**src/rtl/branch_pred_table_ctrl_if.sv**
```systemverilog
// Branch prediction table bus: fetch-stage lookup plus decode-stage update.
// Signals: fetch_pc -> H/P/pred_target (lookup); upd_pc/upd_target/taken/WRt/WRp (update);
//          ready, hit_cnt, upd_cnt (status). master = pipeline side, slave = table controller.
interface branch_pred_table_ctrl_if #(
  parameter int ADDR_W = 32
);
  // Lookup path
  logic [ADDR_W-1:0] fetch_pc;
  logic              H;
  logic              P;
  logic [ADDR_W-1:0] pred_target;
  // Update path
  logic [ADDR_W-1:0] upd_pc;
  logic [ADDR_W-1:0] upd_target;
  logic              taken;
  logic              WRt;
  logic              WRp;
  // Status
  logic              ready;
  logic [15:0]       hit_cnt;
  logic [15:0]       upd_cnt;

  modport master (
    output fetch_pc, upd_pc, upd_target, taken, WRt, WRp,
    input  H, P, pred_target, ready, hit_cnt, upd_cnt
  );

  modport slave (
    input  fetch_pc, upd_pc, upd_target, taken, WRt, WRp,
    output H, P, pred_target, ready, hit_cnt, upd_cnt
  );
endinterface

```
**src/rtl/branch_pred_table_ctrl.sv**
```systemverilog
// Direct-mapped branch prediction table with post-reset clear sequencer and perf counters.
// Ports: clk, rst (sync, active-high); bus (slave modport) carries lookup, update and status.
// Lookup is combinational (no bypass of a same-cycle update); updates land on the next edge.
module branch_pred_table_ctrl #(
  parameter int IDX_W  = 4,
  parameter int ADDR_W = 32
) (
  input  logic                     clk,
  input  logic                     rst,
  branch_pred_table_ctrl_if.slave  bus
);

  localparam int N     = 1 << IDX_W;
  localparam int TAG_W = ADDR_W - IDX_W - 2;

  typedef enum logic {
    ST_INIT = 1'b0,
    ST_RUN  = 1'b1
  } state_e;

  // Controller state
  state_e            state_q;
  logic [IDX_W-1:0]  idx_q;
  logic              ready_q;

  // Table storage
  logic [N-1:0]      valid_q;
  logic [TAG_W-1:0]  tag_q [N];
  logic [ADDR_W-1:0] tgt_q [N];
  logic [1:0]        ctr_q [N];

  // Performance counters
  logic [15:0]       hit_cnt_q;
  logic [15:0]       upd_cnt_q;
  logic [15:0]       hit_cnt_d;
  logic [15:0]       upd_cnt_d;

  // Address split; PC bits [1:0] carry no information for word-aligned code.
  logic [IDX_W-1:0]  f_idx;
  logic [TAG_W-1:0]  f_tag;
  logic [IDX_W-1:0]  u_idx;
  logic [TAG_W-1:0]  u_tag;
  logic              unused_pc_lsbs;

  assign f_idx          = bus.fetch_pc[IDX_W+1:2];
  assign f_tag          = bus.fetch_pc[ADDR_W-1:IDX_W+2];
  assign u_idx          = bus.upd_pc[IDX_W+1:2];
  assign u_tag          = bus.upd_pc[ADDR_W-1:IDX_W+2];
  assign unused_pc_lsbs = ^{bus.fetch_pc[1:0], bus.upd_pc[1:0]};

  // ---------------------------------------------------------------------------
  // Lookup: purely combinational from the current table contents.
  // ---------------------------------------------------------------------------
  logic hit;

  assign hit             = ready_q & valid_q[f_idx] & (tag_q[f_idx] == f_tag);
  assign bus.H           = hit;
  assign bus.P           = hit & ctr_q[f_idx][1];
  assign bus.pred_target = hit ? tgt_q[f_idx] : '0;

  // ---------------------------------------------------------------------------
  // Update decode. WRt wins over WRp; a WRp only applies to a matching valid entry.
  // ---------------------------------------------------------------------------
  logic       do_alloc;
  logic       do_pred;
  logic       u_match;
  logic [1:0] ctr_cur;
  logic [1:0] ctr_d;

  assign u_match  = valid_q[u_idx] & (tag_q[u_idx] == u_tag);
  assign do_alloc = ready_q & bus.WRt;
  assign do_pred  = ready_q & ~bus.WRt & bus.WRp & u_match;
  assign ctr_cur  = ctr_q[u_idx];

  // Two-bit saturating counter step.
  always_comb begin
    ctr_d = ctr_cur;
    if (bus.taken) begin
      if (ctr_cur != 2'b11) ctr_d = ctr_cur + 2'b01;
    end else begin
      if (ctr_cur != 2'b00) ctr_d = ctr_cur - 2'b01;
    end
  end

  // ---------------------------------------------------------------------------
  // Controller FSM: walk every entry once after reset, then run forever.
  // ready is registered so it rises on the edge that writes the last entry.
  // ---------------------------------------------------------------------------
  always_ff @(posedge clk) begin
    if (rst) begin
      state_q <= ST_INIT;
      idx_q   <= '0;
      ready_q <= 1'b0;
    end else begin
      case (state_q)
        ST_INIT: begin
          idx_q <= idx_q + 1'b1;
          if (idx_q == {IDX_W{1'b1}}) begin
            state_q <= ST_RUN;
            ready_q <= 1'b1;
          end
        end
        ST_RUN: begin
          state_q <= ST_RUN;
          ready_q <= 1'b1;
        end
        default: begin
          state_q <= ST_INIT;
          idx_q   <= '0;
          ready_q <= 1'b0;
        end
      endcase
    end
  end

  // ---------------------------------------------------------------------------
  // Table write port. Valid bits are cleared at reset so a reset in RUN drops
  // every entry immediately; the remaining fields are scrubbed by the INIT walk.
  // ---------------------------------------------------------------------------
  always_ff @(posedge clk) begin
    if (rst) begin
      valid_q <= '0;
    end else if (state_q == ST_INIT) begin
      valid_q[idx_q] <= 1'b0;
      tag_q[idx_q]   <= '0;
      tgt_q[idx_q]   <= '0;
      ctr_q[idx_q]   <= 2'b01;
    end else if (do_alloc) begin
      valid_q[u_idx] <= 1'b1;
      tag_q[u_idx]   <= u_tag;
      tgt_q[u_idx]   <= bus.upd_target;
      ctr_q[u_idx]   <= bus.taken ? 2'b10 : 2'b01;
    end else if (do_pred) begin
      ctr_q[u_idx]   <= ctr_d;
    end
  end

  // ---------------------------------------------------------------------------
  // Performance counters, free-running with natural 16-bit wrap.
  // ---------------------------------------------------------------------------
  always_comb begin
    hit_cnt_d = hit_cnt_q;
    upd_cnt_d = upd_cnt_q;
    if (hit)                 hit_cnt_d = hit_cnt_q + 16'd1;
    if (do_alloc || do_pred) upd_cnt_d = upd_cnt_q + 16'd1;
  end

  always_ff @(posedge clk) begin
    if (rst) begin
      hit_cnt_q <= '0;
      upd_cnt_q <= '0;
    end else begin
      hit_cnt_q <= hit_cnt_d;
      upd_cnt_q <= upd_cnt_d;
    end
  end

  assign bus.ready   = ready_q;
  assign bus.hit_cnt = hit_cnt_q;
  assign bus.upd_cnt = upd_cnt_q;

endmodule

```
**src/flat_wrapper.sv**
```systemverilog
// flat-port wrapper written by rule: the top's interface ports become plain ports
module branch_pred_table_ctrl_flat 
#(
  parameter int IDX_W  = 4,
  parameter int ADDR_W = 32
)
  (clk, rst, bus_fetch_pc, bus_upd_pc, bus_upd_target, bus_taken, bus_WRt, bus_WRp, bus_H, bus_P, bus_pred_target, bus_ready, bus_hit_cnt, bus_upd_cnt);
  branch_pred_table_ctrl_if #(.ADDR_W(ADDR_W)) bus_i ();
  input  logic clk;
  input  logic rst;
  input wire logic [$bits(bus_i.fetch_pc)-1:0] bus_fetch_pc;
  input wire logic [$bits(bus_i.upd_pc)-1:0] bus_upd_pc;
  input wire logic [$bits(bus_i.upd_target)-1:0] bus_upd_target;
  input wire logic [$bits(bus_i.taken)-1:0] bus_taken;
  input wire logic [$bits(bus_i.WRt)-1:0] bus_WRt;
  input wire logic [$bits(bus_i.WRp)-1:0] bus_WRp;
  output wire logic [$bits(bus_i.H)-1:0] bus_H;
  output wire logic [$bits(bus_i.P)-1:0] bus_P;
  output wire logic [$bits(bus_i.pred_target)-1:0] bus_pred_target;
  output wire logic [$bits(bus_i.ready)-1:0] bus_ready;
  output wire logic [$bits(bus_i.hit_cnt)-1:0] bus_hit_cnt;
  output wire logic [$bits(bus_i.upd_cnt)-1:0] bus_upd_cnt;
  assign bus_i.fetch_pc = bus_fetch_pc;
  assign bus_i.upd_pc = bus_upd_pc;
  assign bus_i.upd_target = bus_upd_target;
  assign bus_i.taken = bus_taken;
  assign bus_i.WRt = bus_WRt;
  assign bus_i.WRp = bus_WRp;
  assign bus_H = bus_i.H;
  assign bus_P = bus_i.P;
  assign bus_pred_target = bus_i.pred_target;
  assign bus_ready = bus_i.ready;
  assign bus_hit_cnt = bus_i.hit_cnt;
  assign bus_upd_cnt = bus_i.upd_cnt;
  branch_pred_table_ctrl #(.IDX_W(IDX_W), .ADDR_W(ADDR_W)) u_core (.clk(clk), .rst(rst), .bus(bus_i));
endmodule
```
**config.mk**
```make
export PLATFORM = asap7
export DESIGN_NAME = branch_pred_table_ctrl_flat
export DESIGN_NICKNAME = d
export VERILOG_FILES = /design/src/rtl/branch_pred_table_ctrl_if.sv /design/src/rtl/branch_pred_table_ctrl.sv /design/src/flat_wrapper.sv
export SDC_FILE = /design/constraint.sdc
export NUM_CORES = 1
export LEC_CHECK = 0
export BUFFER_PORTS_ARGS = -buffer_cell BUFx4_ASAP7_75t_R
export CELL_PAD_IN_SITES_DETAIL_PLACEMENT = 0
export CELL_PAD_IN_SITES_GLOBAL_PLACEMENT = 1
export CORE_ASPECT_RATIO = 2
export CORE_MARGIN = 1
export CORE_UTILIZATION = 46
export CORNER = WC
export CTS_BUF_LIST = BUFx8_ASAP7_75t_R
export DETAILED_ROUTE_END_ITERATION = 10
export PLACE_DENSITY_LB_ADDON = 0.1
export SYNTH_ARGS = -nofsm -noshare
export SYNTH_HDL_FRONTEND = slang
export SYNTH_SLANG_ARGS = --single-unit
```
**constraint.sdc**
```tcl
# times in ps, capacitances in fF
create_clock -name clk -period 700 [get_ports clk]
set_input_delay 35 -clock clk [delete_from_list [all_inputs] [get_ports clk]]
set_output_delay 35 -clock clk [all_outputs]
set_load 3 [all_outputs]
```
==> results of run 1 <==
==> metrics by stage <==
| step | area [sq um] | setup TNS, ps |
|---|---|---|
| after global placement | 861 | -8304 |
| final | 899 | -9391 |
| after global routing | 899 | -10509 |
| after floorplan | 794 | -87.3 |
| after CTS | 898 | -8761 |
| after detailed placement | 861 | -8430 |
==> where the power goes <==
group | switching, W | internal (W)
sequential | 0.000109 | 0.00160
clock | 0.000491 | 0.000556
combinational | 0.000332 | 0.000425
total | 0.000931 | 0.00258
==> cell usage after synthesis (22+ instances only) <==
master / count
AO21x1: 1018
DFFHQNx1: 1014
NOR2x1: 1001
NAND2x1: 798
OA211x2: 668
INVx1: 592
BUFx2: 540
OR3x1: 310
AND3x1: 156
AND2x2: 136
OA21x2: 92
OAI21x1: 40
AND4x1: 34
OR4x1: 30
BUFx3: 25
AO33x2: 24
NOR3x1: 22
==> layout by cell type (no fill, tap or decap), types with 24 or more instances in the layout <==
master    netlist  final
OR3x1         310    309
BUFx6f          5    143
AND2x2        136    136
INVx1         592    625
OA21x2         92     92
BUFx8           0    144
BUFx3          25    139
AND4x1         34     32
NAND2x1       798    797
AO33x2         24     24
OA211x2       668    668
DFFHQNx1     1014   1014
AO21x1       1018   1017
BUFx2         540    729
BUFx4           0    126
NOR2x1       1001   1000
AND3x1        156    150
OR4x1          30     30
BUFx5           0     33
OAI21x1        40     40
==> timing repair <==
action | CTS | global route
setup buffers | 17 | 11
hold buffers | 63 | 0
endpoints found under the setup margin | 92 | 87
gates resized for setup | 117 | 7
hold endpoints to repair | 870 | 0
pin swaps | 40 | 18
cloned | 3 | 0
==> worst min-delay path by stage <==
stage               cells past startpoint                    to  slack [ps]
global placement                        2    u_core.valid_q[11]          83
global route                            4  u_core.tgt_q[14][26]           1
detailed placement                      1    u_core.valid_q[14]          81
CTS                                     4   u_core.tgt_q[9][17]        0.07
floorplan                               1    u_core.valid_q[14]          78
finish                                  4  u_core.tgt_q[12][17]          16
==> per-layer routing <==
| layer | GRT usage [%] | routed length (um) | vias to the layer above |
|---|---|---|---|
| M4 | 2.30 | 1680 | 367 |
| M5 | 3.09 | 668 | 7 |
| M3 | 33.9 | 12900 | 3045 |
| M1 | - | - | 23900 |
| M2 | 29.2 | 8080 | 34900 |
| M7 | 0.0950 | 26 | - |
| M6 | 0 | 1 | 8 |
==> area by class of cell <==
cell class | count | area, sq um | share of cell area [%]
Sequential cell | 1014 | 296 | 32.9
Tap cell | 543 | 15.8 | 1.76
Multi-Input combinational cell | 4492 | 428 | 47.6
Clock buffer | 144 | 25.2 | 2.80
Clock inverter | 58 | 3.24 | 0.360
Timing Repair Buffer | 1178 | 105 | 11.7
Inverter | 595 | 26.4 | 2.94
==> cell families (layout without fill, tap and decap cells) <==
family	count (synthesis)	after routing	synth area share, %
compound gates	1929	1929	25.0
xor+xnor	22	22	0.445
fa+ha+maj	2	2	0.0331
buf+inv	1173	1975	8.77
flops	1014	1014	37.3
simple gates	2539	2539	28.5
==> critical path, stage by stage, from the launching register on <==
cell and delay (ps):
DFFHQNx1 100, INVx1 21, OA211x2 40, OR3x1 34
AND3x2 59, OR3x1 49, AND4x1 51, AND5x1 64
AND4x2 63, NAND2x2 25, INVx6 27, BUFx12f 41
OA21x2 42, BUFx6f 30
==> flip-flops by register name, summed over array words and instances, names as in the netlist, 4 cells and up <==
register	flops
u_core.tgt_q	512
u_core.tag_q	416
u_core.ctr_q	32
u_core.bus.hit_cnt	16
u_core.bus.upd_cnt	16
u_core.valid_q	16
u_core.idx_q	4
==> results by group, run 1 <==
Run status
  – Status: finished, violations left
  – Failing checks: setup timing

GRT
  – Congestion Overflow GR: 0
  – Vias in the first global route: 54800
  – Largest net degree at the start of global routing: 76
  – GRT Overall Usage: 14.3%
  – First-pass GRT wire length: 33200 um

Finish
  – Fillers: 9511
  – Share of cells above drive strength 1: 31.3%
  – Final Instance Count excl. Fillers: 8024
  – Layout area overhead: 13.5%
  – Final core occ: 52.3%
  – ANT cells: 0
  – Fin nets: 7496

Synthesis
  – Post-synthesis sequential area ratio: 37.3%
  – Mapped cell area: 792 sq um
  – Syn Area/Cell: 0.119 sq um
  – Number of synthesized register bits: 1014
  – Syn Nets: 6780
  – Yosys top cell by area: DFFHQNx1
  – Asr flop ratio synth: 0%
  – Synth warn: 1
  – Synth unique cells: 42
  – Post-Syn Instances: 6679
  – Largest cells by area after synthesis: DFFHQNx1, AO21x1, NOR2x1
  – Yosys top cell area share: 37.3%
  – Post-synth top flop: DFFHQNx1

Timing
  – Tmin final: 859 ps
  – Fin worst setup slack: -159 ps
  – Slew margin rel.: 18.8%
  – WHS: 16.4 ps
  – Final Slew Violations: 0
  – Final setup fails: 83
  – F_max: 1160 MHz
  – RSZ-0062 raised after global routing: yes
  – Worst Max-Slew Pin Slew: 260 ps
  – Period utilization: 123%
  – Clock Skews: 13.3 ps
  – Final hold violation count: 0

Worst setup path
  – FF-to-FF End: u_core.bus.upd_cnt[14]
  – Crit path from: u_core.tag_q[5][18]
  – CP Launch Type: flop
  – Critical Path End: bus_pred_target[7]
  – Worst-path maximum fanout: 6
  – Arr. time, crit path: 824 ps
  – Worst R2R Setup Slack: -100 ps
  – Critical setup path kind: reg2out
  – CP Capture Type: output pin
  – Required time of the critical path: 665 ps
  – Path depth of the worst reg2reg path: 13
  – Crit Reg-Reg Startpoint: u_core.tag_q[15][18]

Pwr
  – VDD IR max: 1380 uV
  – PwrDens: 3920 nW/um^2
  – Leakage power: 11600 nW
  – Power Total: 0.00353 W

Drt
  – Antenna viol nets, final: 0
  – Via-to-Cell Ratio: 7.74
  – Via count: 62100
  – Post-DR wirelength/cell: 2.91 um
  – Drt drc: 0
  – Post-Route WL: 23400 um
  – Router iterations before antenna repair: 6
  – Drt initial violations: 1360

Clock tree
  – Clock sinks: 1014
  – CTS root buf: BUFx8
  – H-tree depth: 3
  – CTS tree: done
  – Clk Latency, worst-skew pair: 151 ps
  – Cts bufs inserted: 114
  – Clk buf depth: 3
  – Clock transition at the registers of the reported paths: 24 ps

Floorplan
  – Die Height: 60.7 um
  – Die width: 31.3 um
  – Initial Util: 46.1%
  – Core footprint: 1720 sq um
  – Row count: 217
  – Die area: 1900 sq um
  – I/O pins: 168

Placement
  – Dpl ws: -123 ps
  – Placed cells: 7730
  – DPL Wire Length: 16500 um
  – PortBufs: 163
  – Gpl congestion: 0.641

Worst hold path
  – Hold Crit Start: bus_upd_target[17]
  – Hold Crit Class: in2reg

Job
  – Max cap viols: 0
Power figures use the tool's default switching activity.
==> run 2, diff against run 1 <==
--- a/config.mk
+++ b/config.mk
@@ -12,7 +12,7 @@
 export CORE_MARGIN = 1
 export CORE_UTILIZATION = 46
 export CORNER = WC
-export CTS_BUF_LIST = BUFx8_ASAP7_75t_R
+export CTS_BUF_LIST = BUFx4_ASAP7_75t_R BUFx8_ASAP7_75t_R
 export DETAILED_ROUTE_END_ITERATION = 10
 export PLACE_DENSITY_LB_ADDON = 0.1
 export SYNTH_ARGS = -nofsm -noshare
==> results by group, run 2 (synthesis results as in run 1) <==
Floorplan
  – Core footprint: 1720 sq um (unchanged)
  – I/O pins: 168 (unchanged)
  – Initial Util: 46.1% (unchanged)
  – Die area: 1900 sq um (unchanged)
  – Row count: 217 (unchanged)
  – Die Height: 60.7 um (unchanged)
  – Die width: 31.3 um (unchanged)

Placement
  – PortBufs: 163 (unchanged)
  – Cell Area, Placed: 861 sq um (unchanged)
  – Gpl congestion: 0.641 (unchanged)
  – Placed cells: 7730 (unchanged)
  – DPL Wire Length: 16500 um (unchanged)

Clock tree
  – Clk Latency, worst-skew pair: 151 ps (about the same)
  – Clock sinks: 1014 (unchanged)
  – H-tree depth: 3 (unchanged)
  – Clock transition at the registers of the reported paths: 24 ps (about the same)
  – CTS tree: done (unchanged)
  – Cts bufs inserted: 114 (unchanged)
  – CTS root buf: BUFx8 (unchanged)
  – Clk buf depth: 3 (unchanged)

Worst setup path
  – Bufs and invs on worst path: 4 (unchanged)
  – CP dominant cell by count: OR3x1 (unchanged)
  – Crit-path leading delay family: simple AND/OR/NAND/NOR gates (unchanged)
  – Worst R2R Setup Slack: -99 ps (was -100 ps)
  – CP Launch Type: flop (unchanged)
  – CP Capture Type: output pin (unchanged)
  – Arr. time, crit path: 819 ps (was 824 ps)
  – Crit Reg-Reg Startpoint: u_core.tag_q[15][18] (unchanged)
  – Required time of the critical path: 665 ps (about the same)
  – Worst-path maximum fanout: 6 (unchanged)
  – Crit path from: u_core.tag_q[5][18] (unchanged)
  – Critical-path top delay cell: DFFHQNx1 (unchanged)
  – Crit-path max cell delay: 99 ps (was 100 ps)
  – Cell Chain, Critical Path: INVx1 -> OA211x2 -> OR3x1 -> AND3x2 -> OR3x1 -> AND4x1 -> AND5x1 -> AND4x2 -> NAND2x2 -> INVx6 -> BUFx12f -> OA21x2 -> BUFx6f (unchanged)
  – Critical setup path kind: reg2out (unchanged)

Pwr
  – Leakage power: 11600 nW (about the same)
  – Share of total power in combinational logic: 21.3% (was 21.7%)
  – Internal: 0.00266 W (was 0.00258 W)
  – PwrDens: 3990 nW/um^2 (was 3920 nW/um^2)
  – Sw frac: 25.9% (was 26.4%)
  – Clock power share: 31.1% (was 29.7%)
  – Net switching power: 0.000930 W (was 0.000931 W)
  – VDD IR max: 1400 uV (was 1380 uV)
  – Power Total: 0.00360 W (was 0.00353 W)
  – Reg power frac: 47.7% (was 48.6%)

Drt
  – Router iterations before antenna repair: 6 (unchanged)
  – M3 Wirelength: 12900 um (about the same)
  – M2 WL: 8060 um (was 8080 um)
  – Via count: 62100 (about the same)
  – Post-DR wirelength/cell: 2.91 um (about the same)
  – Uppermost routed layer: M7 (unchanged)
  – Drt drc: 0 (unchanged)
  – Drt initial violations: 1359 (was 1360)
  – Post-Route WL: 23400 um (about the same)
  – Antenna viol nets, final: 0 (unchanged)
  – Wire length on M4: 1690 um (was 1680 um)
  – Via-to-Cell Ratio: 7.74 (about the same)

GRT
  – Vias in the first global route: 54800 (about the same)
  – Largest net degree at the start of global routing: 76 (unchanged)
  – First-pass GRT wire length: 33200 um (unchanged)
  – GRT Overall Usage: 14.3% (about the same)
  – Congestion Overflow GR: 0 (unchanged)

Run status
  – Status: finished, violations left (unchanged)
  – Failing checks: setup timing (unchanged)

Job
  – Max cap viols: 0 (unchanged)

Timing
  – F_max: 1170 MHz (was 1160 MHz)
  – Period utilization: 122% (was 123%)
  – Clock Skews: 13.1 ps (was 13.3 ps)
  – RSZ-0062 raised after global routing: yes (unchanged)
  – Final hold violation count: 0 (unchanged)
  – Final setup fails: 83 (unchanged)
  – Fin worst setup slack: -154 ps (was -159 ps)
  – Slew margin rel.: 13.7% (was 18.8%)
  – Tmin final: 854 ps (was 859 ps)
  – Worst Max-Slew Pin Slew: 276 ps (was 260 ps)
  – Setup TNS: -9198 ps (was -9391 ps)
  – Final Slew Violations: 0 (unchanged)

Finish
  – Fin nets: 7496 (unchanged)
  – Largest register by flop count: u_core.tgt_q (unchanged)
  – Final Instance Count excl. Fillers: 8024 (unchanged)
  – Most common cell after layout, fill and taps aside: AO21x1 (unchanged)
  – Fillers: 9490 (was 9511)
  – Layout area overhead: 13.7% (was 13.5%)
  – Share of cells above drive strength 1: 31.8% (was 31.3%)
  – Number of flip-flops in the largest register: 512 (unchanged)
  – Final core occ: 52.5% (was 52.3%)
  – Post-route cell area: 901 sq um (was 899 sq um)
  – ANT cells: 0 (unchanged)
  – Most frequent cells in the layout: AO21x1, DFFHQNx1, NOR2x1, NAND2x1, BUFx2 (unchanged)
  – Largest registers: u_core.tgt_q (512), u_core.tag_q (416), u_core.ctr_q (32) (unchanged)

Worst hold path
  – Hold Crit Class: in2reg (unchanged)
  – Hold Crit Start: bus_upd_target[17] (unchanged)
## run 2: worst paths after layout
path,cells after the start,endpoint
max,13,bus_pred_target[7]
max reg2reg,13,u_core.bus.upd_cnt[14]
min,4,u_core.tgt_q[12][17]
min reg2reg,1,u_core.valid_q[14]
## run 2: power groups by stage
stage                     registers [W]  logic, W  clock network [W]
after floorplan                 0.00176  0.000562                  0
after global placement          0.00176  0.000745                  0
after detailed placement        0.00176  0.000748                  0
after CTS                       0.00172  0.000761            0.00112
after global routing            0.00172  0.000797            0.00117
final                           0.00172  0.000764            0.00112
## run 2: layout make-up
| cell class | instances | area [sq um] | area share (%) |
|---|---|---|---|
| Clock buffer | 184 | 29.3 | 3.25 |
| Sequential cell | 1014 | 296 | 32.8 |
| Clock inverter | 18 | 1.49 | 0.165 |
| Timing Repair Buffer | 1178 | 105 | 11.6 |
| Inverter | 595 | 26.4 | 2.93 |
| Multi-Input combinational cell | 4492 | 428 | 47.5 |
| Tap cell | 543 | 15.8 | 1.76 |
## run 2: per-stage QoR
stage                     hold slack, ps  setup slack, ps
after CTS                          0.173             -177
after detailed placement            80.9             -123
after global placement              82.5             -120
final                               17.3             -154
after floorplan                     78.1            -17.0
after global routing                1.38             -187
## run 2: timing repair
item                                    in CTS  in global routing
pin swaps                                   40                 18
endpoints found under the setup margin      92                 87
gates resized for setup                    117                  7
cloned                                       3                  0
hold buffers                                63                  0
endpoints found under the hold margin      870                  0
setup buffers                               17                 11
## run 2: routing by layer
metal | track usage (%) | vias up
M1 | - | 23900
M5 | 3.09 | 10
M4 | 2.29 | 394
M7 | 0.0921 | -
M6 | 0 | 8
M3 | 33.9 | 3072
M2 | 29.2 | 34800
## run 2: tightest hold or removal path, stage by stage
cell    delay [ps]
BUFx2           23
BUFx4           37
AND2x2          53
AO21x1          40
==> run 3, diff against run 2 <==
--- a/config.mk
+++ b/config.mk
@@ -10,7 +10,7 @@
 export CELL_PAD_IN_SITES_GLOBAL_PLACEMENT = 1
 export CORE_ASPECT_RATIO = 2
 export CORE_MARGIN = 1
-export CORE_UTILIZATION = 46
+export CORE_UTILIZATION = 39
 export CORNER = WC
 export CTS_BUF_LIST = BUFx4_ASAP7_75t_R BUFx8_ASAP7_75t_R
 export DETAILED_ROUTE_END_ITERATION = 10
==> results by group, run 3 (synthesis results as in run 1) <==
Worst setup path
  – Critical setup path kind: reg2out (unchanged)
  – CP Capture Type: output pin (unchanged)
  – Arr. time, crit path: 815 ps (was 819 ps)
  – Worst-path maximum fanout: 8 (was 6)
  – CP Launch Type: flop (unchanged)
  – Required time of the critical path: 665 ps (about the same)
  – Worst R2R Setup Slack: -87 ps (was -99 ps)

Drt
  – M2 WL: 8960 um (was 8060 um)
  – Drt initial violations: 1440 (was 1359)
  – M3 Wirelength: 13900 um (was 12900 um)
  – Wire length on M4: 1510 um (was 1690 um)
  – Post-Route WL: 24800 um (was 23400 um)
  – Antenna viol nets, final: 0 (unchanged)
  – Via-to-Cell Ratio: 7.68 (was 7.74)
  – Router iterations before antenna repair: 4 (was 6)
  – Drt drc: 0 (unchanged)
  – Via count: 62400 (was 62100)
  – Post-DR wirelength/cell: 3.06 um (was 2.91 um)

Timing
  – Final Slew Violations: 0 (unchanged)
  – Fin worst setup slack: -150 ps (was -154 ps)
  – F_max: 1180 MHz (was 1170 MHz)
  – Tmin final: 850 ps (was 854 ps)
  – Worst Max-Slew Pin Slew: 263 ps (was 276 ps)
  – Clock Skews: 14.3 ps (was 13.1 ps)
  – Slew margin rel.: 17.8% (was 13.7%)
  – Setup TNS: -8344 ps (was -9198 ps)
  – Final hold violation count: 0 (unchanged)
  – Final setup fails: 84 (was 83)
  – Period utilization: 121% (was 122%)
  – RSZ-0062 raised after global routing: yes (unchanged)

Floorplan
  – Core footprint: 2020 sq um (was 1720 sq um)
  – Die Height: 65.7 um (was 60.7 um)
  – Row count: 235 (was 217)
  – Die area: 2230 sq um (was 1900 sq um)
  – Die width: 33.9 um (was 31.3 um)
  – Initial Util: 39.3% (was 46.1%)
  – I/O pins: 168 (unchanged)

Finish
  – Most common cell after layout, fill and taps aside: AO21x1 (unchanged)
  – Number of flip-flops in the largest register: 512 (unchanged)
  – Most frequent cells in the layout: AO21x1, DFFHQNx1, NOR2x1, NAND2x1, BUFx2 (unchanged)
  – Final core occ: 45.0% (was 52.5%)
  – Fin nets: 7538 (was 7496)
  – Largest registers: u_core.tgt_q (512), u_core.tag_q (416), u_core.ctr_q (32) (unchanged)
  – Share of cells above drive strength 1: 32.3% (was 31.8%)
  – Layout area overhead: 14.7% (was 13.7%)
  – Largest register by flop count: u_core.tgt_q (unchanged)
  – ANT cells: 0 (unchanged)

Placement
  – DPL Wire Length: 17300 um (was 16500 um)
  – PortBufs: 163 (unchanged)
  – Gpl congestion: 0.593 (was 0.641)

GRT
  – First-pass GRT wire length: 34800 um (was 33200 um)
  – GRT Overall Usage: 12.9% (was 14.3%)
  – Largest net degree at the start of global routing: 84 (was 76)
  – Vias in the first global route: 54700 (was 54800)
  – Congestion Overflow GR: 0 (unchanged)

Pwr
  – Power Total: 0.00366 W (was 0.00360 W)
  – PwrDens: 4030 nW/um^2 (was 3990 nW/um^2)
  – Leakage power: 11800 nW (was 11600 nW)
  – VDD IR max: 1700 uV (was 1400 uV)

Clock tree
  – Clock sinks: 1014 (unchanged)
  – Cts bufs inserted: 117 (was 114)
  – Clk Latency, worst-skew pair: 152 ps (was 151 ps)
  – Clock transition at the registers of the reported paths: 23 ps (was 24 ps)
  – CTS tree: done (unchanged)
  – Clk buf depth: 3 (unchanged)
  – H-tree depth: 3 (unchanged)
  – CTS root buf: BUFx8 (unchanged)

Run status
  – Failing checks: setup timing (unchanged)
  – Status: finished, violations left (unchanged)

Job
  – Max cap viols: 0 (unchanged)

Worst hold path
  – Hold Crit Class: in2reg (unchanged)
-- run 3: cell types whose count changed in the layout (fill, tap and decap cells not counted), moves of 3 or more --
cell,previous run,this run
BUFx4,166,177
BUFx2,729,765
BUFx8,144,151
BUFx5,33,41
BUFx6f,143,161
INVx3,7,4
BUFx3,139,117
-- run 3: worst paths after layout --
check                             start                      to  depth (start not counted)
hold reg to reg   u_core.bus.upd_cnt[8]   u_core.bus.upd_cnt[8]                          1
hold / removal       bus_upd_target[19]    u_core.tgt_q[10][19]                          4
setup reg to reg    u_core.tag_q[15][8]  u_core.bus.upd_cnt[14]                         11
setup / recovery    u_core.tag_q[7][21]      bus_pred_target[8]                         13
-- run 3: timing repair --
action,4_1_cts,5_1_grt
pin swaps,14,22
hold endpoints to repair,889,0
setup buffers,15,12
gates cloned,2,1
endpoints found under the setup margin,91,96
hold buffers,66,0
resized for setup,82,45
-- run 3: stage by stage --
stage / setup WS [ps] / std cells / hold WS (ps) / area (sq um)
3_5_place_dp: -168 / 7811 / 88.4 / 866
4_1_cts: -175 / 8111 / 0.270 / 907
6_report: -150 / 8123 / 19.6 / 909
3_3_place_gp: -164 / 7811 / 89.0 / 866
5_1_grt: -187 / 8123 / 2.94 / 909
2_1_floorplan: -17.0 / 6679 / 78.1 / 794
-- run 3: layer usage --
| layer | global-route usage [%] | vias up | part of all wire (%) |
|---|---|---|---|
| M5 | 1.94 | 0 | 1.9 |
| M4 | 1.69 | 284 | 6.1 |
| M6 | 0 | 0 | 0 |
| M2 | 27.0 | 35400 | 36 |
| M1 | - | 23900 | - |
| M3 | 31.0 | 2731 | 56 |
| M7 | 0 | - | 0 |
-- run 3: area by class of cell --
| cell class | instances | area (sq um) |
|---|---|---|
| clock inverter | 14 | 0.991 |
| clock buffer | 203 | 31.7 |
| multi-input combinational | 4492 | 428 |
| inverter | 595 | 26.4 |
| timing repair buffer | 1217 | 109 |
| sequential | 1014 | 296 |
| fill | 10800 | 1110 |
| tap | 588 | 17.1 |
-- run 3: power breakdown --
part | leakage [nW] | internal (W) | switching [W]
logic | 8090 | 0.000430 | 0.000342
clock network | 598 | 0.000675 | 0.000499
registers | 3140 | 0.00160 | 0.000103
-- run 3: critical path, stage by stage (launching register included) --
cell	delay (ps)
DFFHQNx1	91
NAND2x1	19
OA211x2	57
OR3x1	46
OA21x2	28
AO21x2	48
XNOR2x2	59
AND4x1	60
AND5x2	71
NAND2x2	24
INVx6	27
BUFx12f	39
OA21x2	41
BUFx6f	27
